==> src/rtl/mac_seq_pkg.sv <==
// Shared types and configuration helpers for the neuron MAC frame sequencer.
package mac_seq_pkg;

  typedef enum logic [1:0] {
    IDLE = 2'd0,
    RUN  = 2'd1,
    HOLD = 2'd2
  } seq_state_e;

  localparam int DEF_N_TAPS      = 28;
  localparam int DEF_N_LANES     = 28;
  localparam int DEF_SHIFT_START = 24;
  localparam int DEF_FRAME_LEN   = 66;

  // Frame must fit the whole tap phase plus enx/out_valid,
  // and the full lane walk plus its final hold cycle.
  function automatic bit frame_len_ok(input int n_taps, input int n_lanes,
                                      input int shift_start, input int frame_len);
    return (frame_len >= n_taps + 2) && (frame_len >= shift_start + n_lanes + 1);
  endfunction

endpackage

==> src/rtl/onehot_shifter.sv <==
// One-hot walking enable: load sets bit 0, shift moves it left, clear zeroes it.
module onehot_shifter #(
  parameter int W = 4
) (
  input  logic         clk,
  input  logic         rst_n,
  input  logic         load,
  input  logic         shift,
  input  logic         clear,
  output logic [W-1:0] q
);

  always_ff @(posedge clk or negedge rst_n) begin
    if (!rst_n)      q <= '0;
    else if (clear)  q <= '0;
    else if (load)   q <= W'(1);
    else if (shift)  q <= q << 1;
  end

endmodule

==> src/rtl/mac_seq_ctrl.sv <==
// Frame sequencer for the neuron MAC array: tap stepping, lane walk, enx strobe
// and a valid/ready result hold with back-to-back frame support.
module mac_seq_ctrl
  import mac_seq_pkg::*;
#(
  parameter int N_TAPS      = DEF_N_TAPS,
  parameter int N_LANES     = DEF_N_LANES,
  parameter int SHIFT_START = DEF_SHIFT_START,
  parameter int FRAME_LEN   = DEF_FRAME_LEN,
  parameter int SEL_W       = $clog2(N_TAPS),
  parameter int CNT_W       = $clog2(FRAME_LEN)
) (
  input  logic               clk,
  input  logic               GlobalReset_n,
  input  logic               start,
  input  logic               abort,
  input  logic               out_ready,
  output logic [SEL_W-1:0]   tap_sel,
  output logic               acc_en,
  output logic [N_LANES-1:0] lane_en,
  output logic               enx,
  output logic               out_valid,
  output logic               busy,
  output logic [CNT_W-1:0]   frame_cnt
);

  if (!frame_len_ok(N_TAPS, N_LANES, SHIFT_START, FRAME_LEN)) begin : g_bad_cfg
    $error("mac_seq_ctrl: FRAME_LEN too short for N_TAPS/N_LANES/SHIFT_START");
  end

  localparam logic [CNT_W-1:0] LAST_FC  = CNT_W'(FRAME_LEN - 1);
  localparam logic [CNT_W-1:0] ENX_FC   = CNT_W'(FRAME_LEN - 2);
  localparam logic [CNT_W-1:0] TAP_END  = CNT_W'(N_TAPS);
  localparam logic [CNT_W-1:0] SH_FIRST = CNT_W'(SHIFT_START);
  localparam logic [CNT_W-1:0] SH_LAST  = CNT_W'(SHIFT_START + N_LANES - 2);
  localparam logic [SEL_W-1:0] SEL_MAX  = SEL_W'(N_TAPS - 1);

  seq_state_e       state, state_n;
  logic [CNT_W-1:0] fc, fc_n;
  logic             lane_ld, lane_sh, lane_clr;

  assign frame_cnt = fc;

  always_comb begin
    state_n  = state;
    fc_n     = fc;
    lane_ld  = 1'b0;
    lane_sh  = 1'b0;
    lane_clr = 1'b0;
    if (abort) begin
      state_n  = IDLE;
      fc_n     = '0;
      lane_clr = 1'b1;
    end else begin
      case (state)
        IDLE: if (start) begin
          state_n = RUN;
          fc_n    = '0;
          lane_ld = 1'b1;
        end
        RUN: if (fc == ENX_FC) begin
          state_n  = HOLD;
          fc_n     = LAST_FC;
          lane_clr = 1'b1;
        end else begin
          fc_n    = fc + 1'b1;
          lane_sh = (fc >= SH_FIRST) && (fc <= SH_LAST);
        end
        // start is only honoured here alongside a completed transfer
        HOLD: if (out_ready) begin
          fc_n = '0;
          if (start) begin
            state_n = RUN;
            lane_ld = 1'b1;
          end else begin
            state_n = IDLE;
          end
        end
        default: begin
          state_n  = IDLE;
          fc_n     = '0;
          lane_clr = 1'b1;
        end
      endcase
    end
  end

  // Outputs are decoded from the next state/count so they line up with fc.
  always_ff @(posedge clk or negedge GlobalReset_n) begin
    if (!GlobalReset_n) begin
      state     <= IDLE;
      fc        <= '0;
      tap_sel   <= '0;
      acc_en    <= 1'b0;
      enx       <= 1'b0;
      out_valid <= 1'b0;
      busy      <= 1'b0;
    end else begin
      state     <= state_n;
      fc        <= fc_n;
      tap_sel   <= (state_n == IDLE) ? '0 :
                   (fc_n < TAP_END)  ? SEL_W'(fc_n) : SEL_MAX;
      acc_en    <= (state_n == RUN) && (fc_n < TAP_END);
      enx       <= (state_n == RUN) && (fc_n == ENX_FC);
      out_valid <= (state_n == HOLD);
      busy      <= (state_n != IDLE);
    end
  end

  onehot_shifter #(.W(N_LANES)) u_lane (
    .clk   (clk),
    .rst_n (GlobalReset_n),
    .load  (lane_ld),
    .shift (lane_sh),
    .clear (lane_clr),
    .q     (lane_en)
  );

endmodule

==> config.mk <==
export PLATFORM = ihp-sg13g2
export DESIGN_NAME = mac_seq_ctrl
export DESIGN_NICKNAME = d
export VERILOG_FILES = /design/src/rtl/mac_seq_pkg.sv /design/src/rtl/onehot_shifter.sv /design/src/rtl/mac_seq_ctrl.sv
export SDC_FILE = /design/constraint.sdc
export NUM_CORES = 1
export LEC_CHECK = 0
export BUFFER_PORTS_ARGS = -buffer_cell sg13g2_buf_2
export CAP_MARGIN = 20
export CORE_UTILIZATION = 30
export CTS_CLUSTER_SIZE = 7
export DETAILED_ROUTE_END_ITERATION = 8
export HOLD_SLACK_MARGIN = 0.1
export REMOVE_ABC_BUFFERS = 1
export SLEW_MARGIN = 20
export SYNTH_ARGS = -nofsm -noshare
export SYNTH_HDL_FRONTEND = slang
export SYNTH_SLANG_ARGS = --single-unit
==> constraint.sdc <==
create_clock -name clk -period 1.6 [get_ports clk]
set_input_delay 0.32 -clock clk [delete_from_list [all_inputs] [get_ports clk]]
set_output_delay 0.32 -clock clk [all_outputs]
set_load 0.03 [all_outputs]
==> ihp-sg13g2_excerpts/config.mk <==
# Excerpt of ihp-sg13g2/config.mk
# A value set with ?= is a default, which the design's own settings replace.
export DONT_USE_CELLS += \
sg13g2_lgcp_1 \
sg13g2_sighold \
sg13g2_slgcp_1 \
sg13g2_dfrbp_2
export MIN_ROUTING_LAYER    ?= Metal2
export MAX_ROUTING_LAYER    ?= Metal5
==> ihp-sg13g2_excerpts/tech.lef <==
# Excerpt of ihp-sg13g2/lef/sg13g2_tech.lef
LAYER Metal1
  TYPE ROUTING ;
  DIRECTION HORIZONTAL ;
  PITCH 0.42 ;
  WIDTH 0.16 ;
END Metal1
LAYER Metal2
  TYPE ROUTING ;
  DIRECTION VERTICAL ;
  PITCH 0.48 ;
  WIDTH 0.20 ;
END Metal2
LAYER Metal3
  TYPE ROUTING ;
  DIRECTION HORIZONTAL ;
  PITCH 0.42 ;
  WIDTH 0.20 ;
END Metal3
LAYER Metal4
  TYPE ROUTING ;
  DIRECTION VERTICAL ;
  PITCH 0.48 ;
  WIDTH 0.20 ;
END Metal4
LAYER Metal5
  TYPE ROUTING ;
  DIRECTION HORIZONTAL ;
  PITCH 0.42 ;
  WIDTH 0.20 ;
END Metal5
# Excerpt of ihp-sg13g2/lef/sg13g2_stdcell.lef
SITE CoreSite
  CLASS CORE ;
  SIZE 0.48 BY 3.78 ;
END CoreSite
==> ihp-sg13g2_excerpts/setRC.tcl <==
# Excerpt of ihp-sg13g2/setRC.tcl
# kohm/um and pF/um, for estimates until the routed wires are extracted.
set_layer_rc -layer Metal2 -resistance 2.53519E-03 -capacitance 1.69121E-04
set_layer_rc -layer Metal3 -resistance 1.54329E-03 -capacitance 1.82832E-04
set_layer_rc -layer Metal4 -resistance 6.31424E-04 -capacitance 1.66454E-04
set_layer_rc -layer Metal5 -resistance 6.84051E-04 -capacitance 8.57431E-05
set_wire_rc -signal -resistance 2.07259E-03 -capacitance 1.73072E-04
set_wire_rc -clock -resistance 2.48603E-03 -capacitance 1.44812E-04
==> ihp-sg13g2_excerpts/cells.lib <==
/* Parts of the Liberty data used for synthesis and timing (excerpt, values as in the source).
   Cells: for some kinds of gate, the type with the most total area after synthesis (run 1). Some
   cells of the worst setup path after synthesis (run 1) are included. Some of that path's arcs have
   their delay table, in full. Everything else is left out. */
/* ihp-sg13g2/lib/sg13g2_stdcell_typ_1p20V_25C.lib */
library (sg13g2_stdcell_typ_1p20V_25C) {
  delay_model : table_lookup;
  capacitive_load_unit (1,pf);
  leakage_power_unit : "1pW";
  time_unit : "1ns";
  voltage_unit : "1V";
  input_threshold_pct_fall : 50;
  input_threshold_pct_rise : 50;
  nom_temperature : 25;
  nom_voltage : 1.2;
  output_threshold_pct_fall : 50;
  output_threshold_pct_rise : 50;
  slew_lower_threshold_pct_fall : 20;
  slew_lower_threshold_pct_rise : 20;
  slew_upper_threshold_pct_fall : 80;
  slew_upper_threshold_pct_rise : 80;
  operating_conditions (sg13g2_stdcell_typ_1p20V_25C) {
    process : 1;
    temperature : 25;
    voltage : 1.2;
  }
  lu_table_template (TIMING_DELAY_7x7ds1) {
    variable_1 : input_net_transition;
    variable_2 : total_output_net_capacitance;
  }
  cell (sg13g2_a21oi_2) {
    area : 14.5152;
    cell_leakage_power : 228.946;
    pin (Y) {
      direction : "output";
      function : "!((A1*A2)+B1)";
    }
    pin (A1) {
      direction : "input";
      capacitance : 0.00581304;
    }
    pin (A2) {
      direction : "input";
      capacitance : 0.00608028;
    }
    pin (B1) {
      direction : "input";
      capacitance : 0.00564011;
    }
  }
  cell (sg13g2_buf_8) {
    area : 23.5872;
    cell_leakage_power : 692.69;
    pin (X) {
      direction : "output";
      function : "A";
      timing () {
        related_pin : "A";
        timing_sense : positive_unate;
        timing_type : combinational;
        cell_rise (TIMING_DELAY_7x7ds1) {
          index_1 ("0.0186, 0.0966, 0.174, 0.3294, 0.6408, 1.263, 2.5074");
          index_2 ("0.001, 0.1872, 0.312, 0.5184, 0.864, 1.44, 2.4");
          values ( \
            "0.0558704, 0.128711, 0.172578, 0.244419, 0.365035, 0.565099, 0.898737", \
            "0.0936785, 0.167695, 0.211413, 0.283443, 0.403843, 0.604508, 0.938082", \
            "0.118276, 0.194256, 0.23788, 0.309986, 0.430223, 0.630608, 0.964049", \
            "0.153844, 0.234287, 0.277558, 0.348997, 0.468887, 0.668695, 1.00243", \
            "0.202884, 0.292883, 0.335451, 0.406911, 0.526009, 0.725633, 1.05896", \
            "0.269509, 0.377137, 0.419155, 0.489546, 0.608051, 0.806617, 1.13888", \
            "0.359444, 0.487487, 0.536873, 0.606497, 0.725066, 0.923544, 1.25452" \
          );
        }
      }
    }
    pin (A) {
      direction : "input";
      capacitance : 0.00856578;
    }
  }
  cell (sg13g2_dfrbpq_1) {
    area : 48.9888;
    cell_leakage_power : 510.516;
    pin (Q) {
      direction : "output";
      function : "IQ";
      timing () {
        related_pin : "CLK";
        timing_sense : non_unate;
        timing_type : rising_edge;
        cell_rise (TIMING_DELAY_7x7ds1) {
          index_1 ("0.0186, 0.0966, 0.174, 0.3294, 0.6408, 1.263, 2.5074");
          index_2 ("0.001, 0.0234, 0.039, 0.0648, 0.108, 0.18, 0.3");
          values ( \
            "0.156312, 0.221556, 0.264872, 0.336742, 0.456284, 0.655461, 0.98727", \
            "0.193883, 0.259702, 0.303134, 0.374646, 0.494267, 0.693571, 1.02603", \
            "0.219552, 0.28525, 0.328671, 0.400172, 0.519756, 0.718981, 1.05283", \
            "0.258003, 0.323679, 0.367198, 0.438686, 0.558207, 0.75734, 1.0894", \
            "0.313349, 0.378983, 0.422406, 0.494019, 0.613563, 0.812697, 1.14462", \
            "0.389671, 0.455303, 0.498808, 0.570266, 0.689911, 0.889149, 1.22102", \
            "0.492522, 0.55849, 0.601935, 0.673454, 0.793027, 0.992345, 1.32417" \
          );
        }
      }
    }
    pin (CLK) {
      direction : "input";
      capacitance : 0.00276968;
    }
    pin (D) {
      direction : "input";
      capacitance : 0.00141962;
    }
    pin (RESET_B) {
      direction : "input";
      capacitance : 0.00508666;
    }
    ff (IQ,IQN) {
      clear : "RESET_B'";
      clocked_on : "CLK";
      next_state : "D";
    }
  }
  cell (sg13g2_nand2_1) {
    area : 7.2576;
    cell_leakage_power : 81.2456;
    pin (Y) {
      direction : "output";
      function : "!(A*B)";
    }
    pin (A) {
      direction : "input";
      capacitance : 0.00288593;
    }
    pin (B) {
      direction : "input";
      capacitance : 0.00297812;
    }
  }
  cell (sg13g2_nor2_1) {
    area : 7.2576;
    cell_leakage_power : 82.9235;
    pin (Y) {
      direction : "output";
      function : "!(A+B)";
    }
    pin (A) {
      direction : "input";
      capacitance : 0.00304068;
    }
    pin (B) {
      direction : "input";
      capacitance : 0.00291906;
    }
  }
  cell (sg13g2_nor4_2) {
    area : 21.7728;
    pin (Y) {
      direction : "output";
      function : "!(A+B+C+D)";
      timing () {
        related_pin : "D";
        timing_sense : negative_unate;
        timing_type : combinational;
        cell_rise (TIMING_DELAY_7x7ds1) {
          index_1 ("0.0186, 0.0966, 0.174, 0.3294, 0.6408, 1.263, 2.5074");
          index_2 ("0.001, 0.0468, 0.078, 0.1296, 0.216, 0.36, 0.6");
          values ( \
            "0.0622659, 0.339914, 0.524625, 0.829638, 1.33947, 2.18925, 3.60652", \
            "0.0865372, 0.365531, 0.550956, 0.856861, 1.36738, 2.21835, 3.6346", \
            "0.10441, 0.392836, 0.578081, 0.88404, 1.39485, 2.24543, 3.66182", \
            "0.129409, 0.45039, 0.636735, 0.941819, 1.453, 2.30386, 3.72115", \
            "0.166101, 0.55329, 0.753328, 1.06395, 1.57442, 2.42375, 3.84058", \
            "0.220015, 0.705173, 0.942359, 1.28658, 1.81679, 2.66525, 4.07752", \
            "0.301002, 0.919793, 1.21571, 1.63282, 2.23821, 3.14494, 4.57077" \
          );
        }
      }
    }
    pin (A) {
      direction : "input";
      capacitance : 0.00575888;
    }
    pin (B) {
      direction : "input";
      capacitance : 0.00571716;
    }
    pin (C) {
      direction : "input";
      capacitance : 0.00567206;
    }
    pin (D) {
      direction : "input";
      capacitance : 0.00553397;
    }
  }
}
; After elaboration in Yosys (flattened, before gate mapping)
; Cells that the tools add are included.
[totals]
out_inout_bits = 44
latchBits = 0
wordCells = 52
mem_bits_rw = 0
inputBits = 5
ff_bits = 46
mem_bits_ro = 0
memories = 0
[op_classes]
n_addsub = 1
n_div = 0
n_eq_ne = 6
shift = 0
reduce_logical = 8
mux = 26
bitwise = 0
order_cmp = 3
mul = 0
[ops]
columns = operator, count
row1 = $mux 28, 3
row2 = $mux 7, 4
row3 = $pmux 7 s3, 1
row4 = $eq 7x7->1 const B, 2
row5 = $mux 5, 2
row6 = $mux 1, 9
row7 = $mux 2, 4
row8 = $add 7x1->7 const B, 1
row9 = $ge 7x5->1 const B, 1
row10 = $le 7x6->1 const B, 1
row11 = $lt 7x5->1 const B, 1
row12 = $pmux 2 s3, 1
row13 = $eq 2x1->1 const B, 2
row14 = $eq 2x2->1 const B, 2
row15 = $logic_not 2->1, 2
row16 = $pmux 1 s2, 2
row17 = $logic_and 1x1->1, 3
row18 = $reduce_bool 3->1, 1
row19 = $reduce_bool 2->1, 1
row20 = $reduce_or 2->1, 1

; Logic depth before layout (Yosys ltp)
; Gate-level depths: netlist (run 1).
[logic_depth]
depth_word = 8
depth_mapped = 8
mapped_depth_nobuf = 6

; Modules after synthesis
; Synthesis (run 1) repeated with hierarchy kept, for this count alone.
[hier_totals]
hier_cells = 234
area_unflattened_um2 = 4138.6
[modules_own_cells]
columns = module, instances, area_each_um2, cells_per_inst, seq_area_each_um2
row1 = onehot_shifter, 1, 2427.7, 122, 1371.7
row2 = mac_seq_ctrl, 1, 1710.9, 112, 832.8

; Worst setup path before layout (run 1)
; Ideal clock, no wire load.
[synth_path]
path_type = reg-to-reg
from = reg fc[3], in the netlist frame_cnt[3]
to = reg u_lane.q[10]
stages_incl_launch_ff = 8
required_time_ns = 1.476
setup_slack_ns = 0.310
arrival_time_ns = 1.166
setup_time_ns = 0.124
path_cell_list = dfrbpq_1 -> and2_2 -> buf_8 -> nor2_2 -> nor4_2 -> buf_8 -> nand2_2 -> a21oi_2
[synth_via]
elab_chain_cells = 6
[synth_rtl]
columns = element, line
row1 = "start, declared", mac_seq_ctrl.sv:39  ; logic [CNT_W-1:0] fc, fc_n;
row2 = "start signal, assigned", mac_seq_ctrl.sv:100  ; fc <= fc_n;
row3 = $ge 7x5->1 / $le 7x6->1 (equally long branches), mac_seq_ctrl.sv:67  ; lane_sh = (fc >= SH_FIRST) && (fc <= SH_LAST);
row4 = $logic_and 1x1->1, mac_seq_ctrl.sv:67
row5 = $mux 1, mac_seq_ctrl.sv:61  ; RUN: if (fc == ENX_FC) begin
row6 = $mux 1, mac_seq_ctrl.sv:55  ; case (state)
row7 = $mux 1, mac_seq_ctrl.sv:50  ; if (abort) begin
row8 = $reduce_bool 3->1 (no line), n/a
row9 = "end signal, assigned", onehot_shifter.sv:17  ; else if (shift) q <= q << 1;
row10 = "end, declared", onehot_shifter.sv:10  ; output logic [W-1:0] q
; Parallel ways exist; a longest one is shown, timed or not.
; A chain may end at the register's enable or synchronous reset.

; Final worst setup path (run 1)
[layout_path]
from = reg state[0]
to = reg u_lane.q[5]
[layout_via]
elab_chain_cells = 5
[layout_rtl]
columns = element, line
row1 = "start, declared", mac_seq_ctrl.sv:38  ; seq_state_e state, state_n;
row2 = "start signal, assigned", mac_seq_ctrl.sv:99  ; state <= state_n;
row3 = $eq 2x2->1 / $logic_not 2->1 (equally long branches), mac_seq_ctrl.sv:55
row4 = $reduce_or 2->1 (no line) / $pmux 1 s2 (equally long branches), n/a
row5 = $pmux 1 s2 / $mux 1 (equally long branches), "mac_seq_ctrl.sv:55, mac_seq_ctrl.sv:50"
row6 = $mux 1 / $mux 28 (equally long branches), "mac_seq_ctrl.sv:50, onehot_shifter.sv:16"
row7 = $reduce_bool 3->1 (no line) / $mux 28 (equally long branches), n/a
; Parallel ways exist; a longest one is shown, timed or not.

; The excerpt's cells in the synthesized netlist (run 1)
[synth_cell_usage]
columns = cell, count, total_area_um2
row1 = dfrbpq_1, 45, 2204.5
row2 = a21oi_2, 21, 304.8
row3 = nand2_1, 39, 283.0
row4 = nor2_1, 11, 79.8
row5 = buf_8, 3, 70.8
row6 = nor4_2, 1, 21.8
row7 = other types (25), 108, 1094.0
row8 = total, 228, 4058.8

; Worst setup path after synthesis (run 1), arc by arc
; Ideal clock, no wire load.
[synth_path_start]
path_type = reg-to-reg
launch_clock_arrival_ns = 0.0000
[synth_path_arcs]
columns = cell, pins, edge_in_out, in_slew_ns, fanout, load_cap_pF, cell_delay_ns, t_out_ns
row1 = dfrbpq_1, CLK to Q, rise to rise, 0.0000, 8, 0.0533, 0.2956, 0.2956
row2 = and2_2, B to X, rise to rise, 0.2229, 1, 0.0087, 0.1700, 0.4656
row3 = buf_8, A to X, rise to rise, 0.0441, 6, 0.0207, 0.0760, 0.5415
row4 = nor2_2, B to Y, rise to fall, 0.0250, 2, 0.0076, 0.0300, 0.5716
row5 = nor4_2, D to Y, fall to rise, 0.0250, 9, 0.0391, 0.2953, 0.8668
row6 = buf_8, A to X, rise to rise, 0.3821, 10, 0.0595, 0.1879, 1.0548
row7 = nand2_2, B to Y, rise to fall, 0.0565, 1, 0.0059, 0.0564, 1.1112
row8 = a21oi_2, A1 to Y, fall to rise, 0.0543, 1, 0.0014, 0.0552, 1.1664
[synth_path_end]
arrival_time_ns = 1.1664
required_time_ns = 1.4761
setup_slack_ns = 0.3097

==> summary.txt, run 1 <==
share of the synthesized area in the top cell type: 54.3%
area leader, netlist: dfrbpq_1
Sw Ratio: 15.6%
Initial Utilization: 30.9%
WL Metal2: 4090 microns
largest net degree at the start of global routing: 9
port bufs: 48
n_taps: 0
via count: 1812
post-layout min period: 1310 ps
Setup Skew: 5.72 ps
crit path kind: flop to flop
max-fanout violation count: 0
Peak Freq: 0.762 GHz
Main synth FF type: dfrbpq_1
Sw Pwr: 0.326 mW
peak supply drop: 5240 uV
via count of the first global-routing pass: 1873
final count of negative-setup-slack endpoints: 0
Synth top cells by count: dfrbpq_1 (45), nand2_1 (39), a21oi_1 (21), a21oi_2 (21), nand2_2 (20)
most common cell in the netlist: dfrbpq_1
Core Footprint: 13100 sq um
DRT antenna net count: 0
Metal3 routed WL: 3590 microns
Clock Power Share: 22.1%
WL Metal4: 209 microns
wire per inst: 26.4 microns
critical path startpoint: state[0]
initial antenna violation count: 0
die height: 151 microns
slew at the pin with the worst max-slew slack: 285 ps
Comb power frac: 4.7%
first-pass GRT wire length: 12600 microns
Seq/Total Area, Yosys: 54.3%
Int Pwr: 1.77 mW
pwr dens: 453 nW/um^2
hold buffers post-CTS: 0
Tcrit/Tclk final: 82.1%
Max Used Layer: Metal4
reg2reg start: state[0]
IO Count: 49
Slowest-stage cell, CP: nor4_2
Root Buffer: buf_4
FILL cells: 880
WL final: 7890 microns
worst hold path type: input pin to flop
Rows: 30
Layout area overhead: 13.9%
Arrival @ worst endpoint: 1420 ps
Routability Congestion: 0.491
CTS Buf Count: 9
grt total ovfl: 0
setup TNS: 0 ps
post-route worst setup slack: 287 ps
H-tree levels: 3
Antenna diodes: 0
MaxCap Viol Count: 0
Post-DP HPWL: 6160 microns
post-place setup slack: 293 ps
TritonCTS clock tree: built
synth warn: 1
worst relative slew slack: 88.7%
crit end category: flop
Final Max Slew Viols: 0
most used cell, CP: buf_1
outcome: complete, no violations
leading post-synthesis cells by cell area: dfrbpq_1 (54%), a21oi_2 (7.5%), nand2_1 (7.0%), nand2_2 (5.4%), a21oi_1 (4.7%)
P_leak: 544 nW
Flop pwr share: 73.2%
TritonRoute pass-1 iters: 4
RSZ-0062 raised after global routing: no
Mean Syn Cell Area: 17.8 sq um
share of cells above drive strength 1: 34.8%
Worst-path clk slew: 50 ps
die footprint: 22900 sq um
initial DRC count: 96
# resized after CTS: 0
Post-CTS Setup Inserts: 0
maximum fanout along the worst path: 8
Hold Path Depth: 2
Hold Startpoint: abort
final hold vios: 0
CTS sink count: 45
reg2reg path depth: 6
register bit total from synthesis: 45
Max Root-Sink Buffers: 2
worst path cell trace: buf_1 > nand2b_1 > nor4_2 > buf_1 > nand2_1 > a21oi_1
Synth Instances: 228
Crit path largest cell delay: 300 ps
post-detailed-route DRC marker count: 0
clock network latency to the later pin of the worst-skew pair: 230 ps
Die Span X: 151 microns
GRT Resource Usage Total: 4.80%
nets@finish: 303
Req. time, crit path: 1710 ps
Setup crit start kind: flop
library cells used by synthesis: 31
vias per cell: 6.06
Netlist Area Pre-Place: 4060 sq um
## stage by stage
step	util [%]	cells	hold WS [ps]	power, mW	area, sq um
after CTS	35.2	299	265	2.11	4620
final	35.2	299	279	2.10	4620
after detailed placement	34.1	287	297	1.65	4470
after floorplan	-	214	372	1.60	3850
after global placement	34.1	287	293	1.65	4470
after global routing	35.2	299	265	2.17	4620
## critical path: cells and delay by family (launching register included)
kind,cells,cell delay (ps)
buf+inv,2,410
flops,1,180
compound gates,1,70
simple gates,3,540
## layout make-up
| class | count | area [sq um] | area share (%) |
|---|---|---|---|
| multi-input cells | 161 | 1610 | 34.7 |
| flip-flops and latches | 45 | 2200 | 47.7 |
| inverters | 8 | 43.5 | 0.942 |
| clock inverters | 3 | 16.3 | 0.353 |
| clock buffers | 9 | 131 | 2.83 |
| repair buffers | 73 | 621 | 13.4 |
## power groups by stage
stage / clock [mW] / combinational (mW) / sequential, mW
after floorplan: 0 / 0.0368 / 1.56
after global placement: 0 / 0.0994 / 1.55
after detailed placement: 0 / 0.0995 / 1.55
after CTS: 0.480 / 0.100 / 1.53
after global routing: 0.526 / 0.110 / 1.53
final: 0.463 / 0.0990 / 1.53
## final timing paths
kind / end / slack, ps
min in group asynchronous: u_lane.q[18] / 330
setup reg to reg: u_lane.q[5] / 290
setup / recovery: u_lane.q[5] / 290
hold / removal: out_valid / 280
hold reg to reg: u_lane.q[8] / 300
max in group asynchronous: tap_sel[0] / 840
## state kept, by name, summed over array words and instances (netlist names)
| name | flops |
|---|---|
| acc_en | 1 |
| busy | 1 |
| enx | 1 |
| frame_cnt | 7 |
| out_valid | 1 |
| state | 1 |
| tap_sel | 5 |
| u_lane.q | 28 |
## per-layer routing
metal   up-vias  track usage, %
Metal1      946               -
Metal2      830            12.2
Metal3       36            7.57
Metal4        0               0
Metal5        -               0
## cell usage in the layout (no fill, tap or decap), types with 3 or more instances in the layout
cell	instances
buf_4	9
o21ai_1	6
buf_1	23
nand2b_1	7
nor2_1	11
a21o_1	3
a21oi_1	21
nand2_1	39
a21oi_2	21
nand4_1	3
dfrbpq_1	45
nand3_1	6
or2_1	3
nand2_2	20
buf_2	50
nor2b_1	4
inv_1	11
## cell families after synthesis
kind of cell,Yosys count,synth area share [%]
AO/OA/AOI/OAI,54,15.5
multiplexers,1,0.447
buffers and inverters,22,6.12
AND/OR/NAND/NOR,106,23.6
flip-flops,45,54.3
Power figures use the tool's default switching activity.
==> run 2, diff against run 1 <==
==> constraint.sdc (replaced) <==
create_clock -name clk -period 1.15 [get_ports clk]
set_input_delay 0.23 -clock clk [delete_from_list [all_inputs] [get_ports clk]]
set_output_delay 0.23 -clock clk [all_outputs]
set_load 0.03 [all_outputs]
==> run 2 against run 1 <==
Effect of this change:
- flip-flop and latch count unchanged
- critical endpoint is now acc_en
- register-to-register slack lost 260 ps
- highest routed layer unchanged
- count of clock-buffer cells in the layout unchanged
- wire length grew 1.7%
- maximum frequency is 17% higher
- largest cell class unchanged
- cell count up 9.7%
- combinational power is 67% higher
==> summary.txt, run 2 (synthesized netlist as in run 1, its figures left out) <==
outcome: complete, no violations
die height: 151 microns
TritonCTS clock tree: built
P_leak: 530 nW
reg2reg start: out_valid
Setup crit start kind: flop
CP delay by family, top: compound AO/OA/AOI/OAI gates
commonest non-fill, non-tap cells in the layout: buf_2 (59), dfrbpq_1 (44), nand2_1 (38)
crit end category: flop
most common cell after layout, fill and taps aside: buf_2
slew at the pin with the worst max-slew slack: 244 ps
clock network latency to the later pin of the worst-skew pair: 230 ps
hold_ws: 188 ps
worst hold path type: input pin to flop
Core Footprint: 13100 sq um
Core Util, Final: 38.3%
final hold vios: 0
post-detailed-route DRC marker count: 0
nets@finish: 332
fin cells: 328
Final Cell Area: 5020 sq um
Antenna diodes: 0
Rows: 30
share of cells above drive strength 1: 39.9%
max-fanout violation count: 0
RSZ-0062 raised after global routing: yes
Worst-path clk slew: 40 ps
H-tree levels: 3
Slowest-stage cell, CP: a221oi_1
Routability Congestion: 0.491
Arrival @ worst endpoint: 1240 ps
grt total ovfl: 0
Layout area overhead: 23.7%
vias per cell: 5.72
reg2reg path depth: 5
MaxCap Viol Count: 0
die footprint: 22900 sq um
R2R Setup Slk: 30 ps
peak supply drop: 9110 uV
number of flip-flops in the largest register: 28
hold buffers post-CTS: 0
Crit path largest cell delay: 220 ps
post-place setup slack: -33.7 ps
initial DRC count: 66
Hold Path Depth: 2
crit path kind: flop to flop
initial antenna violation count: 0
Worst Path Buf+Inv: 0
Max Root-Sink Buffers: 2
Die Span X: 151 microns
Initial Utilization: 30.9%
WL final: 8020 microns
Peak Freq: 0.892 GHz
via count of the first global-routing pass: 1953
port bufs: 48
IO Count: 49
critical path startpoint: out_valid
CTS Buf Count: 9
instance count on the critical path: 5
Setup Skew: 6.51 ps
Hold Startpoint: abort
via count: 1877
GRT Resource Usage Total: 4.80%
worst relative slew slack: 90.3%
setup TNS: 0 ps
largest net degree at the start of global routing: 9
first-pass GRT wire length: 12600 microns
placed cell count: 307
pwr dens: 586 nW/um^2
n_taps: 0
maximum fanout along the worst path: 5
post-route worst setup slack: 29.0 ps
Tcrit/Tclk final: 97.5%
Req. time, crit path: 1270 ps
final count of negative-setup-slack endpoints: 0
post-layout min period: 1120 ps
worst path cell trace: mux2_2 > or2_1 > a221oi_1 > a22oi_1 > and2_1
Post-DP Area: 4770 sq um
Post-DP HPWL: 6200 microns
largest reg by FF count: u_lane.q
CTS sink count: 45
TritonRoute pass-1 iters: 4
Tot Pwr: 2.94 mW
Root Buffer: buf_4
DRT antenna net count: 0
wire per inst: 24.5 microns
Final Max Slew Viols: 0
[run 2: cell count changes in the layout (fill, tap and decap cells not counted), moves of 4 or more]
cell   before  now
buf_2      50   59
buf_4       9   13
buf_1      23   31
buf_8       0    8
[run 2: where the power goes]
part | internal (mW) | switching (mW)
registers | 2.13 | 0.00679
clock network | 0.296 | 0.346
logic | 0.0622 | 0.103
[run 2: what timing repair did]
action,4_1_cts,5_1_grt
pin swaps,3,7
setup buffers,2,7
gates resized for setup,1,12
endpoints found under the setup margin,12,36
[run 2: final cells by class]
cell class | instances | area (sq um)
fill | 835 | 8100
sequential | 45 | 2210
multi-input combinational | 161 | 1620
timing repair buffer | 102 | 1010
clock buffer | 9 | 131
inverter | 8 | 43.5
clock inverter | 3 | 16.3
[run 2: final timing paths]
path	end
worst min-delay path	frame_cnt[3]
max in group asynchronous	u_lane.q[15]
min in group asynchronous	u_lane.q[5]
worst max-delay path	acc_en
worst min register to register	u_lane.q[11]
worst max register to register	acc_en
[run 2: metal layers]
| layer | share of wire [%] | vias to the layer above | wire [microns] | global-route usage [%] |
|---|---|---|---|---|
| Metal1 | - | 1002 | - | - |
| Metal2 | 52 | 840 | 4180 | 11.7 |
| Metal3 | 47 | 35 | 3730 | 7.96 |
| Metal4 | 1.3 | 0 | 106 | 0 |
| Metal5 | 0 | - | 0 | 0 |
==> run 3, diff against run 2 <==
--- a/config.mk
+++ b/config.mk
@@ -11,7 +11,6 @@
 export CTS_CLUSTER_SIZE = 7
 export DETAILED_ROUTE_END_ITERATION = 8
 export HOLD_SLACK_MARGIN = 0.1
-export REMOVE_ABC_BUFFERS = 1
 export SLEW_MARGIN = 20
 export SYNTH_ARGS = -nofsm -noshare
 export SYNTH_HDL_FRONTEND = slang
==> run 3 against run 2 <==
Effect of this change:
- maximum frequency up 3.7%
- hold slack worse by 15 ps
- sequential power about the same
- largest cell class unchanged
- sequential share of layout area up 0.50 points
- final area down 0.79%
- total power up 2.0%
- wire length down 1.4%
- die area unchanged
- non-clock buffer count down 1
==> summary.txt, run 3 (synthesized netlist as in run 1, its figures left out) <==
share of cells above drive strength 1: 39.0%
reg2reg path depth: 7
IO Count: 49
grt total ovfl: 0
first-pass GRT wire length: 13000 microns
CTS Buf Count: 9
maximum fanout along the worst path: 6
pwr dens: 602 nW/um^2
Initial Utilization: 30.9%
Tcrit/Tclk final: 94.0%
Layout area overhead: 22.8%
most common cell after layout, fill and taps aside: buf_2
TritonCTS clock tree: built
worst relative slew slack: 92.2%
Post-DP HPWL: 6250 microns
Crit path largest cell delay: 210 ps
fin cells: 331
H-tree levels: 3
clock network latency to the later pin of the worst-skew pair: 230 ps
Worst-path clk slew: 50 ps
Setup crit start kind: flop
P_leak: 531 nW
Antenna diodes: 0
R2R Setup Slk: 70 ps
port bufs: 48
placed cell count: 308
Hold Startpoint: abort
DRT antenna net count: 0
number of flip-flops in the largest register: 28
RR Endpoint: u_lane.q[24]
Final Max Slew Viols: 0
post-detailed-route DRC marker count: 0
Rows: 30
peak supply drop: 18400 uV
Slowest-stage cell, CP: dfrbpq_2
n_taps: 0
FILL cells: 844
Sw Pwr: 0.469 mW
initial antenna violation count: 0
TritonRoute pass-1 iters: 4
Die Span X: 151 microns
Hold Path Depth: 2
via count of the first global-routing pass: 1960
Clock Power Share: 23.1%
Arrival @ worst endpoint: 1190 ps
Setup Skew: 7.27 ps
commonest non-fill, non-tap cells in the layout: buf_2 (60), dfrbpq_1 (40), buf_1 (39)
Core Footprint: 13100 sq um
Int Pwr: 2.53 mW
vias per cell: 5.59
slew at the pin with the worst max-slew slack: 195 ps
Peak Freq: 0.925 GHz
via count: 1850
crit path kind: flop to flop
nets@finish: 331
largest reg by FF count: u_lane.q
crit end category: flop
syn nets: 233
worst path cell trace: and2_2 > nor2_2 > nor4_2 > buf_8 > buf_2 > nand2_2 > a21oi_2
largest net degree at the start of global routing: 9
Comb power frac: 5.7%
final hold vios: 0
Worst Hold End: out_valid
Root Buffer: buf_4
die height: 151 microns
WL final: 7910 microns
reg2reg start: frame_cnt[4]
Post-DP Area: 4730 sq um
MaxCap Viol Count: 0
worst hold path type: input pin to flop
max-fanout violation count: 0
outcome: complete, no violations
Routability Congestion: 0.505
Final Cell Area: 4980 sq um
CP delay by family, top: simple AND/OR/NAND/NOR gates
RSZ-0062 raised after global routing: yes
Max Root-Sink Buffers: 2
Sw Ratio: 15.7%
post-layout min period: 1080 ps
Req. time, crit path: 1260 ps
initial DRC count: 132
Flop pwr share: 71.2%
hold buffers post-CTS: 0
GRT Resource Usage Total: 4.89%
Worst Path Buf+Inv: 2
Tot Pwr: 3.00 mW
CTS sink count: 45
wire per inst: 23.9 microns
die footprint: 22900 sq um
final count of negative-setup-slack endpoints: 0
==> run 3: cell count changes in the layout (fill, tap and decap cells not counted), moves of 3 or more <==
cell and change:
buf_1 +8, buf_4 -3, buf_8 -3, dfrbpq_1 -4, dfrbpq_2 +4
==> run 3: per-layer routing <==
metal	GRT usage [%]	routed length, microns
Metal5	0	0
Metal4	0	61
Metal3	7.76	3620
Metal2	12.3	4230
==> run 3: power by group through the flow <==
stage | Clock, mW | Sequential [mW] | Combinational, mW
detailed placement | 0 | 2.16 | 0.169
floorplan | 0 | 2.18 | 0.0634
finish | 0.693 | 2.14 | 0.170
CTS | 0.714 | 2.13 | 0.170
global placement | 0 | 2.16 | 0.166
global route | 0.782 | 2.13 | 0.187
==> run 3: metrics by stage <==
stage	utilization, %	setup TNS [ps]	hold WS [ps]	setup slack [ps]
after global placement	36.0	0	285	20.5
final	38.0	0	173	69.3
after floorplan	-	-1860	302	-93.1
after global routing	38.0	-52.8	164	-16.7
after detailed placement	36.0	-2.56	295	-2.56
after CTS	37.6	0	163	4.39
==> run 3: worst max-delay path by stage <==
stage                       startpoint           end  slack [ps]  cells past startpoint
after floorplan           frame_cnt[3]  u_lane.q[10]         -90                      7
after global placement       out_ready    tap_sel[2]          20                      6
after detailed placement      state[0]    tap_sel[0]          -3                      5
after CTS                 frame_cnt[3]  u_lane.q[24]           4                      7
after global routing         out_valid    tap_sel[0]         -20                      5
final                     frame_cnt[4]  u_lane.q[24]          70                      7
==> run 3: repair_timing <==
action / CTS / global route
endpoints found under the setup margin: 4 / 36
setup buffers: 2 / 5
pin swaps: 3 / 7
gates resized for setup: 1 / 8
==> run 3: layout make-up <==
type / instances / area, sq um / area share, %
sequential: 45 / 2210 / 44.4
multi-input combinational: 161 / 1620 / 32.5
timing repair buffer: 101 / 931 / 18.7
clock buffer: 13 / 160 / 3.20
inverter: 8 / 43.5 / 0.874
clock inverter: 3 / 16.3 / 0.328
==> run 3: worst register-to-register path, delay by kind of cell, from the launching register on <==
family	cells	stage delay, ps
compound gates	1	70
buf+inv	2	250
flops	1	210
simple gates	4	440
